## config.mk

```make
export PLATFORM = ihp-sg13g2
export DESIGN_NAME = dyt_writeback_stage
export DESIGN_NICKNAME = d
export VERILOG_FILES = /design/src/rtl/dyt_writeback_stage_pkg.sv /design/src/rtl/dyt_writeback_stage_load_align.sv /design/src/rtl/dyt_writeback_stage.sv
export SDC_FILE = /design/constraint.sdc
export NUM_CORES = 1
export LEC_CHECK = 0
export BUFFER_PORTS_ARGS = -buffer_cell sg13g2_buf_4
export CAP_MARGIN = 10
export CORE_UTILIZATION = 58
export CTS_BUF_LIST = sg13g2_buf_8
export DETAILED_ROUTE_END_ITERATION = 7
export GPL_ROUTABILITY_DRIVEN = 1
export PLACE_DENSITY = 0.89
export SYNTH_ARGS = -nofsm -noshare
export SYNTH_HDL_FRONTEND = slang
export SYNTH_SLANG_ARGS = --single-unit
export TNS_END_PERCENT = 1
```

## constraint.sdc

```tcl
create_clock -name clk -period 8 [get_ports clk]
set_clock_uncertainty 0.05 [all_clocks]
set_input_delay 0 -clock clk [delete_from_list [all_inputs] [get_ports clk]]
set_output_delay 0 -clock clk [all_outputs]
set_load 0.1 [all_outputs]
```

## src/rtl/dyt_writeback_stage_pkg.sv

```systemverilog
// Shared types for the writeback stage: widths, write-back source select,
// load funct3 encodings and the MEM->WB register bundle.
package dyt_writeback_stage_pkg;

   localparam int XLEN      = 32;
   localparam int NREG_BITS = 5;
   localparam int CNT_W     = 64;

   typedef logic [XLEN-1:0]      word_t;
   typedef logic [NREG_BITS-1:0] reg_idx_t;

   typedef enum logic [1:0] {
      WB_ALU  = 2'd0,
      WB_LOAD = 2'd1,
      WB_PC4  = 2'd2,
      WB_RSVD = 2'd3
   } wb_sel_t;

   localparam logic [2:0] LOAD_LB  = 3'b000;
   localparam logic [2:0] LOAD_LH  = 3'b001;
   localparam logic [2:0] LOAD_LW  = 3'b010;
   localparam logic [2:0] LOAD_LBU = 3'b100;
   localparam logic [2:0] LOAD_LHU = 3'b101;

   typedef struct packed {
      logic       reg_write;
      reg_idx_t   rd;
      wb_sel_t    wb_sel;
      logic [2:0] funct3;
      word_t      alu_result;
      word_t      load_data;
      word_t      pc4;
   } wb_bundle_t;

endpackage

```

## src/rtl/dyt_writeback_stage_load_align.sv

```systemverilog
// Combinational load extraction: picks the byte/half out of an aligned word,
// extends it, and flags misaligned or unsupported load encodings.
module dyt_load_align
   import dyt_writeback_stage_pkg::*;
(
   input  logic [XLEN-1:0] word,
   input  logic [1:0]      offset,
   input  logic [2:0]      funct3,
   output logic [XLEN-1:0] data,
   output logic            misalign
);

   logic [7:0]  byte_v;
   logic [15:0] half_v;

   always_comb begin
      byte_v = word[7:0];
      case (offset)
         2'd0:    byte_v = word[7:0];
         2'd1:    byte_v = word[15:8];
         2'd2:    byte_v = word[23:16];
         default: byte_v = word[31:24];
      endcase
      half_v = offset[1] ? word[31:16] : word[15:0];
   end

   always_comb begin
      data     = '0;
      misalign = 1'b0;
      case (funct3)
         LOAD_LB:  data = {{(XLEN-8){byte_v[7]}}, byte_v};
         LOAD_LBU: data = {{(XLEN-8){1'b0}}, byte_v};
         LOAD_LH: begin
            data     = {{(XLEN-16){half_v[15]}}, half_v};
            misalign = offset[0];
         end
         LOAD_LHU: begin
            data     = {{(XLEN-16){1'b0}}, half_v};
            misalign = offset[0];
         end
         LOAD_LW: begin
            data     = word;
            misalign = (offset != 2'd0);
         end
         // Reserved load encodings are reported through the misalign trap.
         default:  misalign = 1'b1;
      endcase
   end

endmodule

```

## src/rtl/dyt_writeback_stage.sv

```systemverilog
// Writeback stage: one-entry MEM/WB register, result select, register file
// write port, WB->EX bypass, misaligned-load trap and retire counter.
module dyt_writeback_stage
   import dyt_writeback_stage_pkg::*;
(
   input  logic        clk,
   input  logic        rst,
   input  logic        mem_valid,
   output logic        mem_ready,
   input  logic        mem_reg_write,
   input  logic [4:0]  mem_rd,
   input  logic [1:0]  mem_wb_sel,
   input  logic [2:0]  mem_funct3,
   input  logic [31:0] mem_alu_result,
   input  logic [31:0] mem_load_data,
   input  logic [31:0] mem_pc4,
   input  logic        halt,
   output logic        rf_wen,
   output logic [4:0]  rf_w_sel,
   output logic [31:0] rf_w_data,
   output logic        fwd_valid,
   output logic [4:0]  fwd_rd,
   output logic [31:0] fwd_data,
   output logic        trap_misalign,
   output logic [31:0] trap_addr,
   output logic [63:0] instret
);

   wb_bundle_t             wb_q, wb_d;
   logic                   wb_valid_q, wb_valid_d;
   logic [CNT_W-1:0]       instret_q, instret_d;

   logic                   retire;
   logic                   accept;
   logic                   misalign;
   logic                   count_en;
   logic [XLEN-1:0]        load_data;
   logic                   load_misalign;
   logic [XLEN-1:0]        wb_data;

   // Valid/ready: a transfer happens when mem_valid & mem_ready; the held entry
   // leaves on retire, so a new one can load in the same cycle without a bubble.
   assign retire    = wb_valid_q & ~halt;
   assign mem_ready = ~wb_valid_q | retire;
   assign accept    = mem_valid & mem_ready;

   dyt_load_align u_load_align (
      .word     (wb_q.load_data),
      .offset   (wb_q.alu_result[1:0]),
      .funct3   (wb_q.funct3),
      .data     (load_data),
      .misalign (load_misalign)
   );

   always_comb begin
      misalign = (wb_q.wb_sel == WB_LOAD) & load_misalign;
      case (wb_q.wb_sel)
         WB_LOAD: wb_data = load_data;
         WB_PC4:  wb_data = wb_q.pc4;
         default: wb_data = wb_q.alu_result;
      endcase
   end

   always_comb begin
      wb_d       = wb_q;
      wb_valid_d = wb_valid_q;
      if (accept) begin
         wb_d.reg_write  = mem_reg_write;
         wb_d.rd         = mem_rd;
         wb_d.wb_sel     = wb_sel_t'(mem_wb_sel);
         wb_d.funct3     = mem_funct3;
         wb_d.alu_result = mem_alu_result;
         wb_d.load_data  = mem_load_data;
         wb_d.pc4        = mem_pc4;
         wb_valid_d      = 1'b1;
      end else if (retire) begin
         wb_valid_d = 1'b0;
      end
   end

   // Trapping loads retire without counting; x0 and no-write instructions count.
   assign count_en  = retire & ~misalign;
   assign instret_d = instret_q + {{(CNT_W-1){1'b0}}, count_en};

   always_ff @(posedge clk or posedge rst) begin
      if (rst) begin
         wb_q       <= '0;
         wb_valid_q <= 1'b0;
         instret_q  <= '0;
      end else begin
         wb_q       <= wb_d;
         wb_valid_q <= wb_valid_d;
         instret_q  <= instret_d;
      end
   end

   always_comb begin
      rf_wen        = retire & wb_q.reg_write & (wb_q.rd != '0) & ~misalign;
      rf_w_sel      = wb_q.rd;
      rf_w_data     = wb_data;
      fwd_valid     = rf_wen;
      fwd_rd        = wb_q.rd;
      fwd_data      = wb_data;
      trap_misalign = retire & misalign;
      trap_addr     = wb_q.alu_result;
      instret       = instret_q;
   end

endmodule
```

=== After elaboration in Yosys (flattened, before gate mapping) ===
Index checks and enable logic that the tools add are counted.

* Register bits: 172
* Input port bits: 111
* Logic and storage cells: 44

* $add $sub $neg: 1
* Mux-type cells: 7
* Eq/ne operators: 8
* Reductions and logical operators: 7
* Bitwise gates (word level): 12

{| class="wikitable"
|+ Operators with widths
! kind !! number
|-
| 32-bit one-hot mux with 5 select lines || 1
|-
| 64-bit by 1-bit adder with 64-bit output || 1
|-
| 32-bit one-hot mux with 2 select lines || 1
|-
| 8-bit one-hot mux with 3 select lines || 1
|-
| 16-bit 2-to-1 mux || 1
|-
| 1-bit AND || 8
|-
| 3-bit equality test, second input constant || 2
|-
| 5-bit nonzero test || 1
|-
| 2-bit by 1-bit equality test with 1-bit output, second input constant || 2
|-
| 2-bit equality test, second input constant || 2
|-
| 2-bit nonzero test || 2
|-
| 2-bit OR reduction || 2
|-
| 3-bit by 1-bit equality test with 1-bit output, second input constant || 1
|-
| 3-bit by 2-bit equality test with 1-bit output, second input constant || 1
|-
| 3-bit zero test || 1
|-
| 1-bit inverter || 3
|-
| 1-bit one-hot mux with 3 select lines || 1
|-
| 2-bit zero test || 1
|-
| 1-bit 2-to-1 mux || 2
|-
| 1-bit bitwise OR || 1
|}

=== Longest topological paths before layout ===
Gate-level depths: netlist (run 1).

* Depth after elaboration: 7
* Gate-level depth with buffers: 9
* Gate-level depth less buffers: 5

=== Modules after synthesis ===
Synthesis (run 1) repeated with hierarchy kept, for this count alone.

* Cells, all modules: 835
* Area, all modules: 15781.8 um^2

{| class="wikitable"
|+ By module, submodules not included
! module !! area an instance (um^2) !! times used !! sequential area each (um^2) !! cells an instance
|-
| dyt_writeback_stage || 14365.4 || 1 || 8426.1 || 701
|-
| dyt_load_align || 1416.4 || 1 || 0.0 || 134
|}

=== Least setup slack after synthesis (run 1) ===
OpenSTA, ideal clock, no wires.

* Path kind: register to output
* Start: register wb_q (netlist bit trap_addr[1])
* End: output port rf_w_data[1]
* Arrival time: 2449 ps
* Slack: 5501 ps
* Path buffers: 3
* Stages on the path, launching flop included: 8
* Data required time: 7950 ps
* Cell sequence: dfrbpq_1 > buf_1 > buf_2 > inv_1 > nor3_1 > a221oi_1 > a221oi_1 > buf_1

* Longest elaborated chain between the ends: 4
* Elaborated cells between the ends (all ways): 7
* Classes of those cells: eq/ne (2); mux (4); reduce/logical (1)

{| class="wikitable"
|+ Ends and longest elaborated chain
! what !! line !! source
|-
| start, declared || dyt_writeback_stage.sv:29 || <nowiki>wb_bundle_t wb_q, wb_d;</nowiki>
|-
| start signal, assigned || dyt_writeback_stage.sv:91 || <nowiki>wb_q <= wb_d;</nowiki>
|-
| 2-bit equality test (tied with other cells) || dyt_writeback_stage_load_align.sv:18 || <nowiki>case (offset)</nowiki>
|-
| 8-bit one-hot mux with 3 select lines || dyt_writeback_stage_load_align.sv:18 ||
|-
| 32-bit one-hot mux with 5 select lines || dyt_writeback_stage_load_align.sv:30 || <nowiki>case (funct3)</nowiki>
|-
| 32-bit one-hot mux with 2 select lines (*) || dyt_writeback_stage.sv:57 || <nowiki>case (wb_q.wb_sel)</nowiki>
|-
| end, declared || dyt_writeback_stage.sv:20 || <nowiki>output logic [31:0] rf_w_data,</nowiki>
|}

Mark *: on every way between the ends. The rest lies on a longest branch, timed or not.

=== Worst setup path after layout (run 1) ===
* Start: register instret_q[2] (netlist: instret[2])
* End: register instret_q[41] (netlist: instret[41])

* Longest elaborated chain between the ends: 1

{| class="wikitable"
|+ Ends and longest elaborated chain
! what !! line !! source
|-
| start, declared || dyt_writeback_stage.sv:31 || <nowiki>logic [CNT_W-1:0] instret_q, instret_d;</nowiki>
|-
| start signal, assigned || dyt_writeback_stage.sv:93 || <nowiki>instret_q <= instret_d;</nowiki>
|-
| 64-bit by 1-bit adder with 64-bit output || dyt_writeback_stage.sv:83 || <nowiki>assign instret_d = instret_q + {{(CNT_W-1){1'b0}}, count_en};</nowiki>
|-
| net instret_d[41] || dyt_writeback_stage.sv:31 ||
|}

The timed path passes the listed nets, and every way through them passes these cells.
A chain may end at the register's enable or synchronous reset.

==> summary.md, run 1 <==
| Metric | Value |
|---|---|
| Run status | `complete, but fails checks` |
| Failing checks | `max-fanout violations` |
| Worst r2r src | `instret[2]$_DFF_PP0_` |
| Combinational cell fraction of total power | `between 30% and 40%` |
| Antenna cell count | `0` |
| Final net count | `1308` |
| Most used flip-flop cell after synthesis | `sg13g2_dfrbpq_1` |
| Proportion of synthesized chip area in sequential cells | `53.7%` |
| Avg Vias per Cell | `around 6.7` |
| ANT nets after route | `0` |
| Cell type contributing the most total cell area after synthesis | `sg13g2_dfrbpq_1` |
| # DRC | `0` |
| Tapcell Cnt | `0` |
| Pins over their fanout limit | `1` |
| Basic-gate share of the synthesized area counting and, or, nand and nor cells | `14.0%` |
| Synthesized area divided by synthesized cell count | `19.5 sq um` |
| Main area contributors after synthesis | `sg13g2_dfrbpq_1, sg13g2_mux2_1, sg13g2_buf_1, sg13g2_xor2_1, sg13g2_nor4_2` |
| Inserted Clock Buffers | `49` |
| YS warnings | `1` |
| Reg-to-reg critical path endpoint | `instret[41]$_DFF_PP0_` |
| Maximum number of buffers from clock root to sink | `3` |
| Clock-pin slew on the worst setup and hold paths | `30 ps` |
| Final core area utilization | `83.9%` |
| Internal power | `2000 uW` |
| GR Overflow Total | `0` |
| Total global-route track usage | `14.5%` |
| Peak Freq | `roughly 420 MHz` |
| Final Cycle Share | `29.7%` |
| Max-slew headroom at the worst pin | `approximately four fifths` |
| Top library cells by usage in the layout, fill and taps aside | `sg13g2_buf_4, sg13g2_dfrbpq_1, sg13g2_mux2_1` |
| Clock tree from TritonCTS | `built` |
| Start point of the critical path | `instret[2]$_DFF_PP0_` |
| Slew at the pin closest to its max-slew limit | `518 ps` |
| Worst hold-check path type | `input pin to flop` |
| Switch Pwr | `1020 uW` |
| Area share of the largest cell type after synthesis | `53.7%` |
| Maximum number of pins on one net before global-route repair | `17` |
| Final setup violating endpoints | `0` |
| Element type at the critical path start | `flop` |
| Xor and xnor fraction of the mapped netlist area | `5.92%` |
| Post-CTS Hold Fix Bufs | `110` |
| Starting utilization of the core area | `58.8%` |
| Share of layout cells above drive strength 1 | `29.1%` |
| Time the final worst path needs with I/O delays and setup | `2370 ps` |
| Full die area | `39800 sq um` |
| Total wirelength of the detailed-routed design | `roughly 44 mm` |
| Chip width | `199 um` |
| Unrepaired setup endpoints after global routing | `no` |
| Commonest non-fill, non-tap cell in the layout | `sg13g2_buf_4` |
| Maximum Capacitance Violations | `0` |
| PwrDens | `135 nW/um^2` |
| Clock tree sinks | `172` |
| Number of H-tree levels | `5` |
| Total design power | `3030 uW` |
| Routed WL per cell | `about 36 um` |
| Register-to-register setup slack | `5630 ps` |
| Final count of pins violating max slew | `0` |
| Number of detailed-route iterations in the first pass | `4` |
| Post-synthesis cell area | `15700 sq um` |
| Sum of negative setup slack | `0 ps` |
| Initial drt markers | `815` |
| Count of cell types in the netlist | `32` |
| Global-route wire length before repair | `about 65 mm` |
| # rows | `43` |
| Depth of the most critical reg-to-reg path | `9` |
| Maximum fanout count along the critical path | `8` |
| Vias | `between 8000 and 9000` |
| Category of the worst setup path capture point | `flop` |
| Layout Area Growth over Synthesis | `42.7%` |
| Static power due to leakage | `0.528 uW` |
| Clock latency on the worst-skew pair | `around 300 ps` |
| Number of instances resized during post-cts repair | `0` |
| Flop and latch count out of synthesis | `172` |
| Final hold vios | `0` |
| Main combinational cell family by area after synthesis | `simple AND/OR/NAND/NOR gates` |
| Gate count of the mapped netlist | `between 800 and 900` |
| Data required time at the worst endpoint | `approximately 8100 ps` |
| Worst VDD drop | `1.85 mV` |
| Data arrival at the endpoint of the critical path | `2490 ps` |
| Post-CTS setup buffers | `0` |
| Via count of the first global-routing pass | `7994` |
| Fraction of synthesized area in multiplexers | `about 14%` |
| Die height | `199 um` |
| Number of cells on the worst hold path | `5` |
| Total non-filler cell area in the finished layout | `22400 sq um` |
| Area of placed instances | `19400 sq um` |
| Count of port buffers added during placement | `284` |
| Start-to-end type of the worst setup path | `flop to flop` |
| Core ar. | `26700 sq um` |
| Global placer's final weighted congestion | `0.609` |
| Initial antenna violation count | `0` |
| Switching power as a share of total power | `33.8%` |
| Clock group share of total power | `24.0%` |
| HPWL after DPL | `28.1 mm` |
| Synthesized-area fraction occupied by ao, oa, aoi and oai cells | `under 10%` |
| Clock root buffer | `sg13g2_buf_8` |
| Syn_nets | `slightly above 900` |
| Launch point of the worst hold path | `halt` |
| WHS Endpoint | `instret[22]$_DFF_PP0_` |
| Part of the total power dissipated in sequential elements | `between 40% and 50%` |
| I/O pin cnt | `285` |
## metal layers
metal / GRT usage, % / vias up / routed length (um)
Metal2: 39.6 / 3947 / 23800
Metal4: 0.401 / 4 / 2710
Metal3: 20.1 / 399 / 17300
Metal1: - / 3689 / -
Metal5: 0.0712 / - / 75
## worst max-delay path: stages (launching register included)
cell and delay (ps):
sg13g2_dfrbpq_1 230, sg13g2_nand3_1 260, sg13g2_nor4_1 260, sg13g2_o21ai_1 290
sg13g2_buf_1 170, sg13g2_buf_1 180, sg13g2_buf_1 210, sg13g2_buf_1 240
sg13g2_nor4_2 200, sg13g2_xor2_1 150
## power by group through the flow
stage               Sequential [uW]  Clock, uW  Combinational, uW
floorplan                      1370          0                641
global placement               1320          0                904
detailed placement             1330          0                913
CTS                            1320        713                953
global route                   1330        763               1000
finish                         1330        726                976
## per-stage QoR
| step | setup slack [ps] | std cells | hold WS, ps |
|---|---|---|---|
| finish | 5630 | 1207 | 66.0 |
| CTS | 5610 | 1207 | 52.1 |
| detailed placement | 5640 | 1036 | 135 |
| global placement | 5800 | 1036 | 117 |
| floorplan | 4820 | 803 | 46.8 |
| global route | 5430 | 1207 | 73.5 |
## synth_stat cells (19+ instances only)
cell type,instances
sg13g2_a21oi_1,33
sg13g2_a22oi_1,23
sg13g2_buf_1,123
sg13g2_dfrbpq_1,172
sg13g2_inv_1,19
sg13g2_mux2_1,114
sg13g2_nand2_1,44
sg13g2_nand2b_1,35
sg13g2_nand3_1,20
sg13g2_nand4_1,21
sg13g2_nor3_1,23
sg13g2_xnor2_1,23
sg13g2_xor2_1,41
## how the worst max path moves through the flow
stage,cells after the start,end
2_1_floorplan,1,fwd_rd[0]$_DFFE_PP0P_
3_3_place_gp,9,instret[47]$_DFF_PP0_
3_5_place_dp,9,instret[41]$_DFF_PP0_
4_1_cts,9,instret[41]$_DFF_PP0_
5_1_grt,9,instret[55]$_DFF_PP0_
6_report,9,instret[41]$_DFF_PP0_
## registers in the layout, summed over array words and instances, names as in the netlist
register    cells
fwd_rd          5
instret        64
trap_addr      32
wb_q           70
wb_valid_q      1
## cell families (layout without fill, tap and decap cells)
group | after synthesis | after routing
flops | 172 | 172
xor+xnor | 64 | 64
mux | 116 | 116
compound gates | 85 | 85
simple gates | 216 | 216
buf+inv | 150 | 554
## final cells by class
class / count / area [sq um]
clock inverter: 12 / 65.3
multi-input combinational: 481 / 6140
inverter: 19 / 103
sequential: 172 / 8430
timing repair buffer: 474 / 6500
clock buffer: 49 / 1160
fill: 773 / 4290
No activity file was read; power rests on OpenSTA's default activity.
==> inputs of run 2 (changes only) <==
Settings changed: CORE_UTILIZATION 58 to 54, PLACE_DENSITY 0.89 to 0.84.
Clock period 8 ns to 2.2 ns, I/O delays scaled along.
==> run 2 against run 1 <==
  * The flow still finishes with violations (max-fanout violations)
  * Critical endpoint is now fwd_data[14]
  * Worst hold slack gained 2.1 ps
  * Via count shrank 2.6%
  * Setup slack lost 5400 ps
  * Sequential share of layout area decreased by 0.14 points
  * Core utilization down 4.4 points
  * Critical path type is now flop to output port
  * Highest routed layer is now Metal4
==> summary.md, run 2 (synthesis gave the netlist of run 1 again) <==
| Metric | Value |
|---|---|
| Run status | `complete, but fails checks` |
| Failing checks | `max-fanout violations` |
| Number of filler cells placed in the layout | `915 (+18%)` |
| Clock-pin slew on the worst setup and hold paths | `30 ps (about the same)` |
| Worst Setup Slack, final | `219 ps (-5410 ps)` |
| Number of detailed-route iterations in the first pass | `4 (unchanged)` |
| # rows | `44 (+2.3%)` |
| Switching power as a share of total power | `33.7% (-0.13 points)` |
| Clock latency on the worst-skew pair | `300 ps (about the same)` |
| Top library cells by usage in the layout, fill and taps aside | `sg13g2_buf_4, sg13g2_dfrbpq_1, sg13g2_mux2_1` |
| Clock group share of total power | `23.9% (about the same)` |
| Maximum number of buffers from clock root to sink | `3 (unchanged)` |
| Die height | `205 um (+3.0%)` |
| I/O pin cnt | `285 (unchanged)` |
| Full die area | `42200 sq um (+6.1%)` |
| Clock root buffer | `sg13g2_buf_8` |
| Share of layout cells above drive strength 1 | `29.5% (+0.42 points)` |
| Clock tree sinks | `172 (unchanged)` |
| Peak Freq | `approximately 500 MHz` |
| Combinational cell fraction of total power | `32.2% (about the same)` |
| Post-place setup slack | `292 ps (-5350 ps)` |
| Count of port buffers added during placement | `284 (unchanged)` |
| Element type at the critical path start | `flop` |
| Total global-route track usage | `13.6% (-0.92 points)` |
| Chip width | `205 um (+3.0%)` |
| Delay of the slowest cell on the worst path | `330 ps (+40 ps)` |
| Antenna cell count | `0 (unchanged)` |
| Final setup violating endpoints | `0 (unchanged)` |
| Pins over their fanout limit | `1 (unchanged)` |
| CP max stage cell | `sg13g2_nor3_1` |
| # DRC | `0 (unchanged)` |
| Tapcell Cnt | `0 (unchanged)` |
| Maximum Capacitance Violations | `0 (unchanged)` |
| Part of the total power dissipated in sequential elements | `43.9% (about the same)` |
| Switch Pwr | `3700 uW (+260%)` |
| Global-route wire length before repair | `64.1 mm (-1.3%)` |
| Post-CTS setup buffers | `0 (unchanged)` |
| Final net count | `1318 (+0.76%)` |
| Via count of the first global-routing pass | `7986 (-0.10%)` |
| Start-to-end type of the worst setup path | `flop to output port` |
| Inserted Clock Buffers | `49 (unchanged)` |
| Chain of cells forming the critical path | `inv_1, nor3_1, a21o_1, buf_1, a22oi_1, a21oi_1, buf_4` |
| Number of flip-flops under the largest register name | `70 (unchanged)` |
| Max-slew headroom at the worst pin | `82.8% (+3.5 points)` |
| Commonest non-fill, non-tap cell in the layout | `sg13g2_buf_4` |
| Data arrival at the endpoint of the critical path | `1930 ps (-560 ps)` |
| Maximum number of pins on one net before global-route repair | `17 (unchanged)` |
| Initial antenna violation count | `0 (unchanged)` |
| Final count of pins violating max slew | `0 (unchanged)` |
| Core ar. | `28300 sq um (+5.9%)` |
| GR Overflow Total | `0 (unchanged)` |
| Sum of negative setup slack | `0 ps (unchanged)` |
| Category of the worst setup path capture point | `output port` |
| Starting utilization of the core area | `55.5% (-3.3 points)` |
| Time the final worst path needs with I/O delays and setup | `1980 ps` |
| Number of instances resized during post-cts repair | `0 (unchanged)` |
| Maximum fanout count along the critical path | `7 (-1)` |
| Unrepaired setup endpoints after global routing | `no` |
| Final hold vios | `0 (unchanged)` |
| Total wirelength of the detailed-routed design | `43.7 mm (-0.45%)` |
| PwrDens | `489 nW/um^2 (+260%)` |
| Final Cycle Share | `90.1%` |
| Worst VDD drop | `26.7 mV (+1300%)` |
| Internal power | `7290 uW (+260%)` |
| Vias | `7828 (-2.6%)` |
| Slew at the pin closest to its max-slew limit | `432 ps (-86.9 ps)` |
| Routed WL per cell | `35.9 um (-1.3%)` |
| Clock tree from TritonCTS | `built` |
| Avg Vias per Cell | `6.43 (-3.4%)` |
| Layout Area Growth over Synthesis | `43.2%` |
| Initial drt markers | `516 (-37%)` |
| Static power due to leakage | `0.618 uW (+17%)` |
| HPWL after DPL | `28.7 mm (+2.0%)` |
| ANT nets after route | `0 (unchanged)` |
| Most flops, register | `wb_q` |
| Number of H-tree levels | `5 (unchanged)` |
| Global placer's final weighted congestion | `0.607 (-0.34%)` |
| Worst hold-check path type | `input pin to flop` |
| Data required time at the worst endpoint | `2150 ps (-5970 ps)` |
[run 2: cell count changes in the layout (fill, tap and decap cells not counted)]
cell / delta
sg13g2_inv_1: -1
sg13g2_buf_1: +4
sg13g2_dlygate4sd3_1: -1
sg13g2_buf_4: +1
sg13g2_buf_2: +6
sg13g2_inv_2: +1
[run 2: path summary, 6_finish.rpt]
kind	start	end	slack (ps)	cells past startpoint
setup / recovery	wb_q[97]$_DFFE_PP0P_	fwd_data[14]	220	7
hold / removal	halt	instret[1]$_DFF_PP0_	70	5
setup reg to reg	instret[2]$_DFF_PP0_	instret[56]$_DFF_PP0_	290	6
hold reg to reg	instret[48]$_DFF_PP0_	instret[48]$_DFF_PP0_	240	1
max in group asynchronous	rst	instret[19]$_DFF_PP0_	1390	6
min in group asynchronous	rst	wb_q[10]$_DFFE_PP0P_	80	3
[run 2: repair_timing]
action,in CTS,in global routing
hold buffers,109,0
endpoints found under the setup margin,0,0
hold endpoints to repair,108,0
[run 2: power groups by stage]
stage / logic, uW / clock network, uW / registers [uW]
6_report: 3540 / 2630 / 4820
5_1_grt: 3640 / 2750 / 4850
4_1_cts: 3460 / 2600 / 4800
3_5_place_dp: 3320 / 0 / 4830
3_3_place_gp: 3300 / 0 / 4810
2_1_floorplan: 2330 / 0 / 4950
[run 2: per-layer routing]
layer	part of all wire (%)	routed length, um	up-vias	GRT usage, %
Metal5	0	0	-	0
Metal4	5.0	2200	0	0.896
Metal3	40	17400	280	19.0
Metal2	55	24100	3835	36.5
Metal1	-	-	3713	-
[run 2: critical path: cells and delay by family (launching register included)]
family,cells,cell delay (ps)
buffers and inverters,3,520
AOI/OAI and AO/OA,3,520
and+or+nand+nor,1,330
DFF,1,240
[run 2: layout make-up]
class	instances	area [sq um]	area share, %
clock buffers	49	1160	5.14
clock inverters	12	65.3	0.291
inverters	19	105	0.468
multi-input cells	481	6140	27.3
flip-flops and latches	172	8430	37.5
repair buffers	484	6580	29.3
[run 2: stage by stage]
step | total power (uW) | util (%) | hold WS [ps] | cell area (sq um) | std cells
6_report | 11000 | 79.5 | 68.1 | 22500 | 1217
5_1_grt | 11200 | 79.5 | 71.5 | 22500 | 1217
4_1_cts | 10900 | 79.5 | 59.4 | 22500 | 1217
3_5_place_dp | 8150 | 68.9 | 132 | 19500 | 1047
3_3_place_gp | 8110 | 68.9 | 114 | 19500 | 1047
2_1_floorplan | 7280 | - | 46.8 | 15700 | 803
